[src/rtl/instr_fetch_pkg.sv]
// Shared constants for the instruction fetch unit: default widths, halt encoding
// and the two fetch states.
package instr_fetch_pkg;

  localparam int          DEF_ADDR_W    = 8;
  localparam int          DEF_DATA_W    = 32;
  localparam logic [31:0] DEF_HALT_WORD = 32'hFFFF_FFFF;
  localparam int          FETCH_CNT_W   = 16;

  localparam logic [0:0] ST_RUN    = 1'b0;
  localparam logic [0:0] ST_HALTED = 1'b1;

endpackage

[src/rtl/instr_fetch.sv]
// Single-slot instruction fetch unit with redirect, halt-on-HALT_WORD and resume.
// Optional handshake counter enabled by defining INSTR_FETCH_PERF_CNT_EN.
module instr_fetch
  import instr_fetch_pkg::*;
#(
  parameter int                ADDR_W    = DEF_ADDR_W,
  parameter int                DATA_W    = DEF_DATA_W,
  parameter logic [ADDR_W-1:0] RESET_PC  = '0,
  parameter logic [DATA_W-1:0] HALT_WORD = DEF_HALT_WORD
) (
  input  logic              clk,
  input  logic              rst_n,
  output logic [ADDR_W-1:0] imem_addr,
  input  logic [DATA_W-1:0] imem_rdata,
  input  logic              redirect_valid,
  input  logic [ADDR_W-1:0] redirect_target,
  output logic              instr_valid,
  output logic [DATA_W-1:0] instr_data,
  output logic [ADDR_W-1:0] instr_pc,
  input  logic              instr_ready,
  output logic              halted,
  input  logic              resume
`ifdef INSTR_FETCH_PERF_CNT_EN
  ,
  output logic [FETCH_CNT_W-1:0] fetch_cnt
`endif
);

  logic [ADDR_W-1:0] pc;
  logic [0:0]        state;
  logic              handshake;
  logic              load;

  assign imem_addr = pc;
  assign halted    = (state == ST_HALTED);
  assign handshake = instr_valid & instr_ready;
  assign load      = (state == ST_RUN) & (~instr_valid | instr_ready);

  // Redirect outranks everything; a halt word is delivered like any other and
  // only afterwards does the unit stop loading.
  always_ff @(posedge clk or negedge rst_n) begin
    if (!rst_n) begin
      pc          <= RESET_PC;
      state       <= ST_RUN;
      instr_valid <= 1'b0;
      instr_data  <= '0;
      instr_pc    <= '0;
    end else if (redirect_valid) begin
      pc          <= redirect_target;
      instr_valid <= 1'b0;
      state       <= ST_RUN;
    end else if (load) begin
      pc          <= pc + ADDR_W'(1);
      instr_valid <= 1'b1;
      instr_data  <= imem_rdata;
      instr_pc    <= pc;
      if (imem_rdata == HALT_WORD) begin
        state <= ST_HALTED;
      end
    end else begin
      if (handshake) begin
        instr_valid <= 1'b0;
      end
      if ((state == ST_HALTED) && resume) begin
        state <= ST_RUN;
      end
    end
  end

`ifdef INSTR_FETCH_PERF_CNT_EN
  // Saturating count of accepted instructions; only reset clears it.
  always_ff @(posedge clk or negedge rst_n) begin
    if (!rst_n) begin
      fetch_cnt <= '0;
    end else if (handshake && (fetch_cnt != {FETCH_CNT_W{1'b1}})) begin
      fetch_cnt <= fetch_cnt + FETCH_CNT_W'(1);
    end
  end
`endif

endmodule

[config.mk]
export PLATFORM = asap7
export DESIGN_NAME = instr_fetch
export DESIGN_NICKNAME = d
export VERILOG_FILES = /design/src/rtl/instr_fetch_pkg.sv /design/src/rtl/instr_fetch.sv
export SDC_FILE = /design/constraint.sdc
export NUM_CORES = 1
export LEC_CHECK = 0
export ABC_AREA = 1
export BUFFER_PORTS_ARGS = -buffer_cell BUFx2_ASAP7_75t_R
export CAP_MARGIN = 10
export CORE_ASPECT_RATIO = 0.7
export CORE_MARGIN = 1
export CORE_UTILIZATION = 45
export CORNER = TC
export DETAILED_ROUTE_END_ITERATION = 8
export PLACE_DENSITY = 0.79
export SLEW_MARGIN = 10
export SYNTH_ARGS = -nofsm -noshare
export SYNTH_HDL_FRONTEND = slang
export SYNTH_SLANG_ARGS = --single-unit
[constraint.sdc]
# times in ps, capacitances in fF
create_clock -name clk -period 265 [get_ports clk]
set_input_delay 39.75 -clock clk [delete_from_list [all_inputs] [get_ports clk]]
set_output_delay 39.75 -clock clk [all_outputs]
set_load 1 [all_outputs]
[asap7_excerpts/config.mk]
# Excerpt of asap7/config.mk
# A value set with ?= is a default, which the design's own settings replace.
export DONT_USE_CELLS          = *x1p*_ASAP7* *xp*_ASAP7*
export DONT_USE_CELLS          += SDF* ICG*
export IO_PLACER_H             ?= M4
export IO_PLACER_V             ?= M5
export MIN_ROUTING_LAYER       ?= M2
export MIN_CLK_ROUTING_LAYER   ?= M4
export MAX_ROUTING_LAYER       ?= M7
[asap7_excerpts/tech.lef]
# Excerpt of asap7/lef/asap7_tech_1x_201209.lef
LAYER M2
  TYPE ROUTING ;
  DIRECTION HORIZONTAL ;
  WIDTH 0.018 ;
  PITCH 0.045 0.036 ;
END M2
LAYER M3
  TYPE ROUTING ;
  DIRECTION VERTICAL ;
  PITCH 0.036 ;
  WIDTH 0.018 ;
END M3
LAYER M4
  TYPE ROUTING ;
  DIRECTION HORIZONTAL ;
  PITCH 0.048 ;
  WIDTH 0.024 ;
END M4
LAYER M5
  TYPE ROUTING ;
  DIRECTION VERTICAL ;
  PITCH 0.048 ;
  WIDTH 0.024 ;
END M5
LAYER M6
  TYPE ROUTING ;
  DIRECTION HORIZONTAL ;
  PITCH 0.064 ;
  WIDTH 0.032 ;
END M6
LAYER M7
  TYPE ROUTING ;
  DIRECTION VERTICAL ;
  PITCH 0.064 ;
  WIDTH 0.032 ;
  TYPE ROUTING ;
  DIRECTION VERTICAL ;
END M7
# Excerpt of asap7/lef/asap7sc7p5t_28_R_1x_220121a.lef
SITE asap7sc7p5t
  CLASS CORE ;
  SIZE 0.054 BY 0.270 ;
END asap7sc7p5t
[asap7_excerpts/setRC.tcl]
# Excerpt of asap7/setRC.tcl
# kohm/um and fF/um, for estimates until the routed wires are extracted.
set_layer_rc -layer M2 -resistance 4.62311E-02 -capacitance 1.84542E-01
set_layer_rc -layer M3 -resistance 3.63251E-02 -capacitance 1.53955E-01
set_layer_rc -layer M4 -resistance 2.03083E-02 -capacitance 1.89434E-01
set_layer_rc -layer M5 -resistance 1.93005E-02 -capacitance 1.71593E-01
set_layer_rc -layer M6 -resistance 1.18619E-02 -capacitance 1.76146E-01
set_layer_rc -layer M7 -resistance 1.25311E-02 -capacitance 1.47030E-01
set_wire_rc -signal -resistance 3.23151E-02 -capacitance 1.73323E-01
set_wire_rc -clock -resistance 5.13971E-02 -capacitance 1.44549E-01
[asap7_excerpts/cells.lib]
/* Excerpt of the cell library that the flow read, with its values unchanged. Cells: for some kinds
   of gate, the type with the most instances after synthesis of run 1. Some cells of the worst setup
   path after synthesis of run 1 are included. Some of that path's arcs have their delay table, with
   only the index points near the path's slews and loads. Where several tables fit an arc's edges,
   the slowest sets its delay; tables that set no delay on this path are left out. The other tables
   are samples, cut to their first index points. All files have the units and conditions of the
   first. Everything else is left out. */
/* asap7/lib/NLDM/asap7sc7p5t_AO_RVT_TT_nldm_211120.lib.gz */
library (asap7sc7p5t_AO_RVT_TT_nldm_211120) {
  delay_model : table_lookup;
  capacitive_load_unit (1,ff);
  leakage_power_unit : "1pW";
  time_unit : "1ps";
  voltage_unit : "1V";
  nom_temperature : 25;
  nom_voltage : 0.7;
  operating_conditions (PVT_0P7V_25C) {
    process : 1;
    temperature : 25;
    voltage : 0.7;
  }
  lu_table_template (delay_template_7x7_x1) {
    variable_1 : input_net_transition;
    variable_2 : total_output_net_capacitance;
  }
  cell (AO21x1_ASAP7_75t_R) {
    area : 0.08748;
    leakage_power () {
      value : 121.333;
    }
    pin (Y) {
      direction : output;
      function : "(A1 * A2) + (B)";
    }
    pin (A1) {
      direction : input;
      capacitance : 0.556025;
      rise_capacitance : 0.556025;
      fall_capacitance : 0.547479;
    }
    pin (A2) {
      direction : input;
      capacitance : 0.57002;
      rise_capacitance : 0.57002;
      fall_capacitance : 0.56961;
    }
    pin (B) {
      direction : input;
      capacitance : 0.570737;
      rise_capacitance : 0.56451;
      fall_capacitance : 0.570737;
    }
  }
  cell (AOI21x1_ASAP7_75t_R) {
    area : 0.11664;
    pin (Y) {
      direction : output;
      function : "(!A1 * !B) + (!A2 * !B)";
      timing () {
        related_pin : "B";
        timing_sense : negative_unate;
        timing_type : combinational;
        when : "(A1 * !A2)";
        cell_rise (delay_template_7x7_x1) {
          index_1 ("10, 20");
          index_2 ("5.76, 11.52");
          values ( \
            "31.6265, 53.9589", \
            "34.8207, 57.2122" \
          );
        }
      }
    }
    pin (A1) {
      direction : input;
      capacitance : 1.11252;
      rise_capacitance : 1.09883;
      fall_capacitance : 1.11252;
    }
    pin (A2) {
      direction : input;
      capacitance : 0.963289;
      rise_capacitance : 0.963289;
      fall_capacitance : 0.962465;
    }
    pin (B) {
      direction : input;
      capacitance : 1.13437;
      rise_capacitance : 1.13437;
      fall_capacitance : 1.1324;
    }
  }
}
/* asap7/lib/NLDM/asap7sc7p5t_INVBUF_RVT_TT_nldm_220122.lib.gz */
library (asap7sc7p5t_INVBUF_RVT_TT_nldm_211120) {
  lu_table_template (delay_template_7x7_x1) {
    variable_1 : input_net_transition;
    variable_2 : total_output_net_capacitance;
  }
  cell (BUFx3_ASAP7_75t_R) {
    area : 0.08748;
    pin (Y) {
      direction : output;
      function : "A";
      timing () {
        related_pin : "A";
        timing_sense : positive_unate;
        timing_type : combinational;
        cell_rise (delay_template_7x7_x1) {
          index_1 ("40, 80, 160");
          index_2 ("2.88, 5.76, 11.52");
          values ( \
            "28.069, 32.3295, 40.228", \
            "35.2581, 39.5581, 47.4627", \
            "44.8229, 49.3642, 57.2867" \
          );
        }
      }
    }
    pin (A) {
      direction : input;
      capacitance : 0.62959;
      rise_capacitance : 0.62959;
      fall_capacitance : 0.629566;
    }
  }
  cell (INVx1_ASAP7_75t_R) {
    area : 0.04374;
    leakage_power () {
      value : 51.1588;
    }
    pin (Y) {
      direction : output;
      function : "!A";
    }
    pin (A) {
      direction : input;
      capacitance : 0.619928;
      rise_capacitance : 0.619928;
      fall_capacitance : 0.619647;
    }
  }
}
/* asap7/lib/NLDM/asap7sc7p5t_OA_RVT_TT_nldm_211120.lib.gz */
library (asap7sc7p5t_OA_RVT_TT_nldm_211120) {
  lu_table_template (delay_template_7x7_x1) {
    variable_1 : input_net_transition;
    variable_2 : total_output_net_capacitance;
  }
  cell (OAI21x1_ASAP7_75t_R) {
    area : 0.11664;
    pin (Y) {
      direction : output;
      function : "(!A1 * !A2) + (!B)";
      timing () {
        related_pin : "B";
        timing_sense : negative_unate;
        timing_type : combinational;
        when : "(!A1 * A2)";
        cell_fall (delay_template_7x7_x1) {
          index_1 ("20, 40, 80");
          index_2 ("1.44, 2.88");
          values ( \
            "15.0063, 19.373", \
            "19.4435, 25.0625", \
            "25.3402, 32.9824" \
          );
        }
      }
    }
    pin (A1) {
      direction : input;
      capacitance : 1.1124;
      rise_capacitance : 1.1124;
      fall_capacitance : 1.09705;
    }
    pin (A2) {
      direction : input;
      capacitance : 0.952497;
      rise_capacitance : 0.952497;
      fall_capacitance : 0.952422;
    }
    pin (B) {
      direction : input;
      capacitance : 1.25069;
      rise_capacitance : 1.24855;
      fall_capacitance : 1.25069;
    }
  }
}
/* asap7/lib/NLDM/asap7sc7p5t_SEQ_RVT_TT_nldm_220123.lib */
library (asap7sc7p5t_SEQ_RVT_TT_nldm_220123) {
  power_lut_template (passive_power_template_7x1) {
    variable_1 : input_transition_time;
  }
  cell (DFFASRHQNx1_ASAP7_75t_R) {
    area : 0.37908;
    leakage_power () {
      value : 288.555;
    }
    pin (QN) {
      direction : output;
      function : "IQN";
    }
    pin (CLK) {
      direction : input;
      capacitance : 0.462899;
      rise_capacitance : 0.462899;
      fall_capacitance : 0.461096;
      internal_power () {
        when : "(!D * !RESETN * !SETN * !QN)";
        rise_power (passive_power_template_7x1) {
          index_1 ("5, 10, 20");
          values ( \
            "0.267014, 0.264108, 0.259228" \
          );
        }
      }
    }
    pin (D) {
      direction : input;
      capacitance : 0.561679;
      rise_capacitance : 0.561679;
      fall_capacitance : 0.558755;
    }
    pin (RESETN) {
      direction : input;
      capacitance : 0.73979;
      rise_capacitance : 0.73979;
      fall_capacitance : 0.737324;
    }
    pin (SETN) {
      direction : input;
      capacitance : 1.07945;
      rise_capacitance : 1.07724;
      fall_capacitance : 1.07945;
    }
    ff (IQN,IQNN) {
      clear : "!SETN";
      clocked_on : "CLK";
      next_state : "!D";
      preset : "!RESETN";
    }
  }
}
/* asap7/lib/NLDM/asap7sc7p5t_SIMPLE_RVT_TT_nldm_211120.lib.gz */
library (asap7sc7p5t_SIMPLE_RVT_TT_nldm_211120) {
  lu_table_template (delay_template_7x7_x1) {
    variable_1 : input_net_transition;
    variable_2 : total_output_net_capacitance;
  }
  cell (AND3x1_ASAP7_75t_R) {
    area : 0.08748;
    leakage_power () {
      value : 100.76;
    }
    pin (Y) {
      direction : output;
      function : "(A * B * C)";
      timing () {
        related_pin : "A";
        timing_sense : positive_unate;
        timing_type : combinational;
        cell_rise (delay_template_7x7_x1) {
          index_1 ("10, 20, 40");
          index_2 ("1.44, 2.88, 5.76");
          values ( \
            "27.0287, 33.423, 45.264", \
            "29.7847, 36.242, 48.0587", \
            "34.7693, 41.3084, 53.1461" \
          );
        }
      }
    }
    pin (A) {
      direction : input;
      capacitance : 0.589755;
      rise_capacitance : 0.589102;
      fall_capacitance : 0.589755;
    }
    pin (B) {
      direction : input;
      capacitance : 0.553015;
      rise_capacitance : 0.553015;
      fall_capacitance : 0.541101;
    }
    pin (C) {
      direction : input;
      capacitance : 0.55229;
      rise_capacitance : 0.55229;
      fall_capacitance : 0.539277;
    }
  }
  cell (NAND2x2_ASAP7_75t_R) {
    area : 0.1458;
    pin (Y) {
      direction : output;
      function : "(!A) + (!B)";
      timing () {
        related_pin : "A";
        timing_sense : negative_unate;
        timing_type : combinational;
        cell_rise (delay_template_7x7_x1) {
          index_1 ("10, 20");
          index_2 ("1.44, 2.88, 5.76");
          values ( \
            "12.0015, 14.9962, 20.89", \
            "15.6461, 18.69, 24.5359" \
          );
        }
      }
    }
    pin (A) {
      direction : input;
      capacitance : 1.92205;
      rise_capacitance : 1.92205;
      fall_capacitance : 1.84754;
    }
    pin (B) {
      direction : input;
      capacitance : 2.03952;
      rise_capacitance : 2.03814;
      fall_capacitance : 2.03952;
    }
  }
}
After elaboration in Yosys (flattened, before gate mapping). Index checks and enable logic that the tools add are counted.

Flip-flop bits (word level): 50. Input port bits: 45. Output and inout bits: 50. Word-level logic and storage cells: 29.

Add/sub/neg operators: 1. Equal/unequal tests: 2. Muxes and demuxes: 9. Bitwise operators: 6. Reductions and logical operators: 6.

Operators with widths (number): $eq A32 B32 Y1 const B (1); $mux W8 (2); $add A8 B1 Y8 const B (1); $mux W1 (7); $reduce_bool A3 Y1 (2); $reduce_and A2 Y1 (2); $ne A3 B2 Y1 const B (1); $not A1 Y1 (3); $and A1 B1 Y1 (2); $reduce_bool A2 Y1 (1); $logic_and A1 B1 Y1 (1); $or A1 B1 Y1 (1).

Longest topological paths before layout. Gate-level depths: netlist of run 1.

Word-level depth: 5. Depth in mapped cells: 7. Gate-level depth less buffers: 7.

Least setup slack after synthesis of run 1. Ideal clock, no wire load.

Kind: register to register. From: reg state (netlist: halted). To: reg pc[7] (netlist: imem_addr[7]). Setup time: 21.0 ps. Data arrival time: 212.0 ps. Data required time: 244.0 ps. Slack: 31.9 ps. Stages on the path, launching flop included: 7. Path buffers: 1. Clock period less this slack: 233.1 ps. Cells stage by stage: DFFASRHQNx1 -> INVx3 -> AOI21x1 -> BUFx3 -> AND3x1 -> OAI21x1 -> NAND2x2.

Cells in the longest elaborated chain, start to end: 3.

Ends and longest elaborated chain: start: declaration (RTL line instr_fetch.sv:30) `logic [0:0] state;`; start signal: assignment (RTL line instr_fetch.sv:44) `state <= ST_RUN;`; start signal: assignment (RTL line instr_fetch.sv:51) `state <= ST_RUN;`; start signal: assignment (RTL line instr_fetch.sv:58) `state <= ST_HALTED;`; $not A1 Y1 (RTL line instr_fetch.sv:37) `assign load = (state == ST_RUN) & (~instr_valid | instr_ready);`; $and A1 B1 Y1 (RTL line instr_fetch.sv:37); $reduce_bool A2 Y1 (no source line); end signal: assignment (RTL line instr_fetch.sv:49) `pc <= redirect_target;`; end signal: assignment (RTL line instr_fetch.sv:53) `pc <= pc + ADDR_W'(1);`; end: declaration (RTL line instr_fetch.sv:29) `logic [ADDR_W-1:0] pc;`.

Every way passes these cells. A chain may end at the register's enable or synchronous reset.

Worst setup path in the final report of run 1.
From: reg state (netlist: halted). To: reg instr_data[17].

Cells in the longest elaborated chain, start to end: 3.

Ends and longest elaborated chain: $not A1 Y1 (RTL line instr_fetch.sv:37); $and A1 B1 Y1 (RTL line instr_fetch.sv:37); $reduce_and A2 Y1 (no source line); end signal: assignment (RTL line instr_fetch.sv:55) `instr_data <= imem_rdata;`; end: declaration (RTL line instr_fetch.sv:18) `output logic [DATA_W-1:0] instr_data,`.

Every way passes these cells.

Cells and area after synthesis of run 1, for the excerpt's cell types.
Cells by type: INVx1 (number 51, total area 2.231 um^2); DFFASRHQNx1 (number 50, total area 18.954 um^2); AND3x1 (number 41, total area 3.587 um^2); AO21x1 (number 41, total area 3.587 um^2); OAI21x1 (number 7, total area 0.816 um^2); AOI21x1 (number 4, total area 0.467 um^2); NAND2x2 (number 1, total area 0.146 um^2); BUFx3 (number 1, total area 0.087 um^2); other types (18) (number 76, total area 7.538 um^2); total (number 272, total area 37.412 um^2).

Slew, load and delay along the worst setup path after synthesis of run 1. Ideal clock, no wire load.

Kind: register to register. Launch clock arrival: 0.0 ps.

Arcs: DFFASRHQNx1 (pins CLK -> QN, edge in and out rise -> rise, input transition 0.0 ps, load capacitance 2.83 fF, cell delay 63.0 ps); INVx3 (pins A -> Y, edge in and out rise -> fall, input transition 38.8 ps, load capacitance 2.13 fF, cell delay 12.5 ps); AOI21x1 (pins B -> Y, edge in and out fall -> rise, input transition 13.5 ps, load capacitance 6.85 fF, cell delay 37.0 ps); BUFx3 (pins A -> Y, edge in and out rise -> rise, input transition 65.0 ps, load capacitance 5.89 fF, cell delay 37.0 ps); AND3x1 (pins A -> Y, edge in and out rise -> rise, input transition 22.8 ps, load capacitance 1.81 fF, cell delay 32.1 ps); OAI21x1 (pins B -> Y, edge in and out rise -> fall, input transition 22.4 ps, load capacitance 1.85 fF, cell delay 16.8 ps); NAND2x2 (pins A -> Y, edge in and out fall -> rise, input transition 19.6 ps, load capacitance 0.56 fF, cell delay 13.7 ps).

Data arrival time: 212.0 ps. Data required time: 244.0 ps. Slack: 31.9 ps.

==> summary.md, run 1 <==
| Metric | Value |
|---|---|
| Status | `complete, no violations` |
| Max Clock Skew | `3.65 ps` |
| Largest net degree at the start of global routing | `a little over 50` |
| HP Class | `in -> reg` |
| DRC viols | `0` |
| Critical Path End | `instr_data[17]` |
| Worst-Skew Late Latency | `approximately 60 ps` |
| Root Buffer | `BUFx4` |
| Post-synthesis xor/xnor area fraction | `1.71%` |
| Routed Antenna Nets | `0` |
| Clock tree sinks | `50` |
| Worst Path Arrival | `between 200 and 300 ps` |
| NumNets Final | `roughly 470` |
| Post-synth cell types | `26` |
| Most used DFF post-synth | `DFFASRHQNx1` |
| Crit path launch type | `register` |
| DR WL/cell | `around 1.8 um` |
| Crit-path cells | `INVx3 > AOI21x1 > AND2x4 > INVx3 > AO21x1` |
| Area contributors post-synth | `DFFASRHQNx1 51%, AND3x1 9.6%, AO21x1 9.6%` |
| Final Max Slew Viols | `0` |
| Die width | `approximately 13 um` |
| DR WL M4 | `approximately 120 um` |
| Setup ws final | `around 9.7 ps` |
| Post-Syn Instances | `272` |
| Main combinational cell family by area after synthesis | `simple AND/OR/NAND/NOR gates` |
| TritonRoute pass-1 iters | `4` |
| Syn Area/Cell | `0.138 sq um` |
| Slew at the pin closest to its max-slew limit | `177 ps` |
| Grt ovf | `0` |
| Row count | `27` |
| H-tree levels | `2` |
| LEAKAGE | `31.3 nW` |
| Core box area | `79.1 sq um` |
| Yosys synthesis warning count | `1` |
| WL final | `roughly 840 um` |
| Pwr dens | `10400 nW/um^2` |
| Adder-Cell Fraction of Synth Area | `0%` |
| Vias post-DR | `2957` |
| Beginning of the critical path | `halted` |
| Reg clk slew, reported paths | `28 ps` |
| First-pass GRT wire length | `~1300 um` |
| Seq/Total Area, Yosys | `a little over 50%` |
| I/O pin count | `95` |
| Placed Cells | `about 460` |
| Die area | `124 sq um` |
| Reg2Reg Depth | `5` |
| Tmin final | `~260 ps` |
| Max Freq | `between 3000 and 4000 MHz` |
| Hpwl dp | `657 um` |
| Required time worst endpoint | `just over 300 ps` |
| Hold Path Depth | `3` |
| Diodes inserted | `0` |
| Max Cap Viol | `0` |
| Slew headroom | `44.6%` |
| Reg-to-reg setup timing slack | `10 ps` |
| Setup Total Neg Slack | `0 ps` |
| Reg-to-reg endpoint | `instr_data[17]` |
| CTS Buf Count | `5` |
| Area Overhead vs Synth | `31.0%` |
| Layout Cells excl Fill | `approximately 480` |
| Synthesis-stage register bit count | `50` |
| Vias in the first global route | `between 2000 and 3000` |
| CP dominant cell by count | `INVx3` |
| Ratio of cells with drive above 1 in the final layout | `32.2%` |
| GPL Wtd Cong | `0.586` |
| CTS tree | `done` |
| Critical path class | `reg -> reg` |
| Async SR Flop Fraction | `100%` |
| Total power | `between 500 and 600 uW` |
| Avg Vias per Cell | `around 6.2` |
| Post-cts repair resize count | `0` |
| DRT iter0 DRCs | `between 70 and 80` |
| Final period utilization | `96.4%` |
| Port-buffer cells | `94` |
| Mapped Area | `about 37 sq um` |
| Die height | `just under 10 um` |
| Peak fanout along the critical path | `43` |
| Top cell family by delay on the critical path | `flip-flops` |
| Fin. Hold Viols | `0` |
| Post-synth top area share | `roughly 51%` |
| CP Capture Type | `register` |
| Setup bufs post-CTS | `0` |
| Simple-Gate Fraction of Synth Area | `22.3%` |
| RSZ-0062 raised after global routing | `false` |
| Longest Clk Path Bufs | `2` |
| Peak VDD IR | `4.22 mV` |
| RR Startpoint | `halted` |
| Total global-route track usage | `8.43%` |
| Buffers & Inverters on Critical Path | `2` |
| Hold Buf Count CTS | `4` |
| CP Depth | `5` |
| M3 WL post-DR | `between 300 and 400 um` |
| Yosys top cell by area | `DFFASRHQNx1` |
| Final setup fails | `0` |
| Compound-Gate Fraction of Synth Area | `around 15%` |
| Place WS | `between 15 and 20 ps` |
| CP max stage cell | `DFFASRHQNx1` |
| WL M2 | `312 um` |
| Slowest cell delay on critical path | `76 ps` |
| Initial Util | `between 40% and 50%` |
| Highest Signal Layer | `M5` |
[tightest hold or removal path, delay by kind of cell]
family	cells	cell delay, ps
simple gates	1	17
compound gates	1	9
buf+inv	1	14
[worst min-delay path by stage]
| stage | start | endpoint | slack (ps) |
|---|---|---|---|
| after CTS | resume | halted | 3 |
| after global placement | instr_pc[0] | instr_pc[0] | 59 |
| after floorplan | rst_n | halted | 19 |
| final | resume | halted | 4 |
| after detailed placement | instr_pc[0] | instr_pc[0] | 60 |
| after global routing | resume | halted | 2 |
[where the power goes]
| part | switching [mW] | internal [mW] |
|---|---|---|
| clock network | 0.0720 | 0.0620 |
| registers | 0.0123 | 0.209 |
| logic | 0.0804 | 0.0743 |
| total | 0.165 | 0.345 |
[per-layer routing]
layer | up-vias | GRT usage, %
M7 | - | 0
M6 | 0 | 0
M5 | 0 | 3.33
M4 | 58 | 2.74
M3 | 249 | 15.1
M2 | 1545 | 20.4
M1 | 1105 | -
[flip-flops by register name (all words and copies together), names as in the netlist]
name and flops:
halted 1, instr_valid 1, instr_pc 8, instr_data 32, imem_addr 8
[area by class of cell]
class	instances	area, sq um
Fill cell	446	30.1
Sequential cell	50	19.0
Multi-Input combinational cell	153	14.7
Timing Repair Buffer	107	8.16
Inverter	54	2.43
Tie cell	50	2.19
Tap cell	54	1.57
Clock buffer	7	0.860
Clock inverter	1	0.102
[cell usage after synthesis, types with 2 or more instances]
cell type	n
OR2x2	2
AOI21x1	4
XOR2x2	4
INVx3	2
OAI21x1	7
AO221x1	2
NAND2x1	21
AO21x1	41
INVx1	51
AOI22x1	4
AND3x1	41
BUFx4f	3
AND2x2	9
BUFx2	9
NOR2x1	11
DFFASRHQNx1	50
NAND3x1	2
[cells in the final DEF (no fill, tap or decap), types with 5 or more instances in the layout]
cell	instances
TIEHIx1	50
DFFASRHQNx1	50
BUFx2	98
BUFx4	5
AND2x2	9
NOR2x1	11
NAND2x1	21
INVx1	51
OAI21x1	7
AO21x1	41
AND3x1	41
BUFx3	5
[per-stage QoR]
step | utilization [%] | area (sq um) | hold slack [ps]
global route | 61.9 | 49.0 | 2.02
CTS | 61.9 | 49.0 | 3.34
floorplan | - | 39.6 | 18.6
finish | 61.9 | 49.0 | 4.16
detailed placement | 60.4 | 47.8 | 60.4
global placement | 60.4 | 47.8 | 58.6
[cells by family after synthesis]
| group | after synthesis |
|---|---|
| compound gates | 58 |
| other cells | 1 |
| buf+inv | 68 |
| simple gates | 91 |
| xor+xnor | 4 |
| flops | 50 |
Power figures use the tool's default switching activity.
==> run 2: changes to the inputs <==
--- a/config.mk
+++ b/config.mk
@@ -13,7 +13,7 @@
 export CORE_UTILIZATION = 45
 export CORNER = TC
 export DETAILED_ROUTE_END_ITERATION = 8
-export PLACE_DENSITY = 0.79
+export PLACE_DENSITY = 0.81
 export SLEW_MARGIN = 10
 export SYNTH_ARGS = -nofsm -noshare
 export SYNTH_HDL_FRONTEND = slang
==> constraint.sdc (replaced) <==
# times in ps, capacitances in fF
create_clock -name clk -period 230 [get_ports clk]
set_input_delay 34.5 -clock clk [delete_from_list [all_inputs] [get_ports clk]]
set_output_delay 34.5 -clock clk [all_outputs]
set_load 1 [all_outputs]
==> run 2 against run 1 <==
Clock power is 4% lower. Sequential share of layout area decreased by 0.81 points. First-iteration DRC count up 6.8%. Wire length up 1.4%. Via count is 2.8% higher. Critical path type unchanged. Count of clock-buffer cells in the layout is the same. Critical endpoint is now imem_addr[7]. Largest power group unchanged. Setup slack worse by 3.3 ps. Utilization is 1.3 points higher.
==> summary.md, run 2 (same netlist as run 1, synthesis figures left out) <==
| Metric | Value |
|---|---|
| Slew at the pin closest to its max-slew limit | `87.0 ps (-90.2 ps)` |
| Max Cap Viol | `0 (unchanged)` |
| CP Depth | `8 (+3)` |
| Internal Power | `382 uW (+11%)` |
| Fillers | `462 (+3.6%)` |
| Reg with most FFs | `instr_data` |
| H-tree levels | `2 (unchanged)` |
| Crit-path cells | `INVx3 > AOI21x1 > BUFx3 > NOR2x2 > INVx2 > OAI21x1 > AOI21x1 > NAND2x2` |
| Hold Crit Start | `imem_rdata[8]` |
| GPL Wtd Cong | `0.588 (+0.29%)` |
| Vias in the first global route | `2797 (-0.92%)` |
| WL M2 | `313 um (+0.32%)` |
| Most frequent cells in the layout | `103 x BUFx2, 50 x INVx1, 50 x DFFASRHQNx1, 50 x TIEHIx1, 41 x AO21x1` |
| Initial Util | `47.3% (unchanged)` |
| Setup ws final | `6.38 ps (-3.28 ps)` |
| CTS Buf Count | `5 (unchanged)` |
| Required time worst endpoint | `270 ps (-35 ps)` |
| Crit path launch type | `register` |
| Final core utilization | `63.3% (+1.3 points)` |
| Peak fanout along the critical path | `6 (-86%)` |
| Worst Path Arrival | `264 ps (-32 ps)` |
| Routed Antenna Nets | `0 (unchanged)` |
| Port-buffer cells | `94 (unchanged)` |
| CTS tree | `done` |
| Root Buffer | `BUFx4` |
| Max FFs per register | `32 (unchanged)` |
| Ratio of cells with drive above 1 in the final layout | `34.7% (+2.5 points)` |
| DRT iter0 DRCs | `79 (+6.8%)` |
| Row count | `27 (unchanged)` |
| Flop pwr share | `44.4% (+1.0 points)` |
| Min Hold Slack | `7.55 ps (+3.39 ps)` |
| Commonest non-fill, non-tap cell in the layout | `BUFx2` |
| DR WL/cell | `1.75 um (-1.3%)` |
| Status | `complete, no violations` |
| CP Capture Type | `register` |
| Total global-route track usage | `8.62% (+0.18 points)` |
| HP Class | `in -> reg` |
| Worst-Skew Late Latency | `57 ps (about the same)` |
| Hpwl dp | `669 um (+1.9%)` |
| Die width | `12.9 um (unchanged)` |
| P_sw | `187 uW (+14%)` |
| RR Startpoint | `halted` |
| CP max stage cell | `DFFASRHQNx1` |
| Top cell family by delay on the critical path | `flip-flops` |
| Slew headroom | `72.8% (+28 points)` |
| Reg clk slew, reported paths | `27 ps (about the same)` |
| Place WS | `3.30 ps (-13.1 ps)` |
| RSZ-0062 raised after global routing | `true` |
| Clk pwr share | `22.6% (-3.7 points)` |
| DR WL M4 | `134 um (+9.8%)` |
| WL final | `856 um (+1.4%)` |
| NumNets Final | `479 (+2.8%)` |
| Hold Path Depth | `3 (unchanged)` |
| Final setup fails | `0 (unchanged)` |
| Grt ovf | `0 (unchanged)` |
| Max Clock Skew | `3.41 ps (-0.240 ps)` |
| Tmin final | `224 ps (-31.7 ps)` |
| Total power | `570 uW (+12%)` |
| CP dominant cell by count | `AOI21x1` |
| Beginning of the critical path | `halted` |
| Peak VDD IR | `4.65 mV (+10%)` |
| Die height | `9.63 um (unchanged)` |
| Core box area | `79.1 sq um (unchanged)` |
| TritonRoute pass-1 iters | `3 (-1)` |
| Critical path class | `reg -> reg` |
| Pwr dens | `11400 nW/um^2 (+9.4%)` |
| Avg Vias per Cell | `6.22 (about the same)` |
| Clock tree sinks | `50 (unchanged)` |
| Vias post-DR | `3040 (+2.8%)` |
| Area Overhead vs Synth | `33.8%` |
| Reg2Reg Depth | `8 (+3)` |
| Final Max Slew Viols | `0 (unchanged)` |
| Comb power frac | `33.0% (+2.7 points)` |
| I/O pin count | `95 (unchanged)` |
| Max Freq | `4470 MHz (+14%)` |
| M3 WL post-DR | `368 um (+3.1%)` |
| Longest Clk Path Bufs | `2 (unchanged)` |
| Largest net degree at the start of global routing | `33 (-35%)` |
| Die area | `124 sq um (unchanged)` |
| Sw Share | `32.9% (+0.57 points)` |
| Slowest cell delay on critical path | `72 ps (-4 ps)` |
| Buffers & Inverters on Critical Path | `3 (+1)` |
| Fin. Hold Viols | `0 (unchanged)` |
| First-pass GRT wire length | `1350 um (+3.1%)` |
| LEAKAGE | `32.7 nW (+4.4%)` |
| Final period utilization | `97.2% (+0.87 points)` |
| Diodes inserted | `0 (unchanged)` |
| DRC viols | `0 (unchanged)` |
==> run 2: cell count changes in the layout (fill, tap and decap cells not counted) <==
| cell | previous run | this run |
|---|---|---|
| BUFx3 | 5 | 14 |
| BUFx2 | 98 | 103 |
| BUFx8 | 2 | 0 |
| AND3x1 | 41 | 40 |
| AND3x4 | 0 | 1 |
| BUFx6f | 4 | 5 |
| INVx1 | 51 | 50 |
| INVx2 | 1 | 2 |
| INVx3 | 2 | 3 |
| INVx5 | 1 | 0 |
==> run 2: final timing paths <==
kind,to,slack (ps)
setup / recovery,imem_addr[7],6
hold / removal,instr_data[8],8
setup reg to reg,imem_addr[7],6
hold reg to reg,instr_pc[0],58
max in group asynchronous,instr_data[31],136
min in group asynchronous,instr_data[4],14
==> run 2: power groups by stage <==
stage          sequential [mW]  clock, mW  combinational, mW
2_1_floorplan            0.258          0              0.112
3_3_place_gp             0.260          0              0.181
3_5_place_dp             0.260          0              0.183
4_1_cts                  0.254      0.131              0.187
5_1_grt                  0.255      0.138              0.198
6_report                 0.253      0.129              0.188
==> run 2: timing repair <==
item                       CTS  global route
hold endpoints to repair    23             3
hold buffers                 6             1
setup endpoints to repair    1             3
setup buffers                1             4
gates resized for setup      0             1
==> run 2: metrics by stage <==
step / instance area [sq um] / std cells / setup TNS [ps]
detailed placement: 48.4 / 469 / 0
CTS: 49.6 / 484 / 0
global route: 50.1 / 489 / -1.61
finish: 50.1 / 489 / 0
floorplan: 39.7 / 321 / 0
global placement: 48.4 / 469 / 0
==> run 2: layout make-up <==
class / count / area, sq um / area share [%]
Tie cell: 50 / 2.19 / 4.37
Tap cell: 54 / 1.57 / 3.15
Timing Repair Buffer: 120 / 9.32 / 18.6
Clock inverter: 1 / 0.0729 / 0.146
Multi-Input combinational cell: 153 / 14.9 / 29.7
Clock buffer: 7 / 0.656 / 1.31
Inverter: 54 / 2.45 / 4.89
Sequential cell: 50 / 19.0 / 37.9
==> run 2: layer usage <==
layer  part of all wire, %  vias up  GRT usage (%)
M7                       0        -              0
M4                      16       50           3.99
M6                       0        0              0
M1                       -     1131              -
M3                      43      258           15.4
M2                      37     1601           20.6
M5                     4.7        0           2.40
==> run 2: worst register-to-register path: cells and delay by family, from the launching register on <==
kind / cells / stage delay, ps
AND/OR/NAND/NOR: 2 / 31
flip-flops: 1 / 72
buffers and inverters: 3 / 55
AO/OA/AOI/OAI: 3 / 49
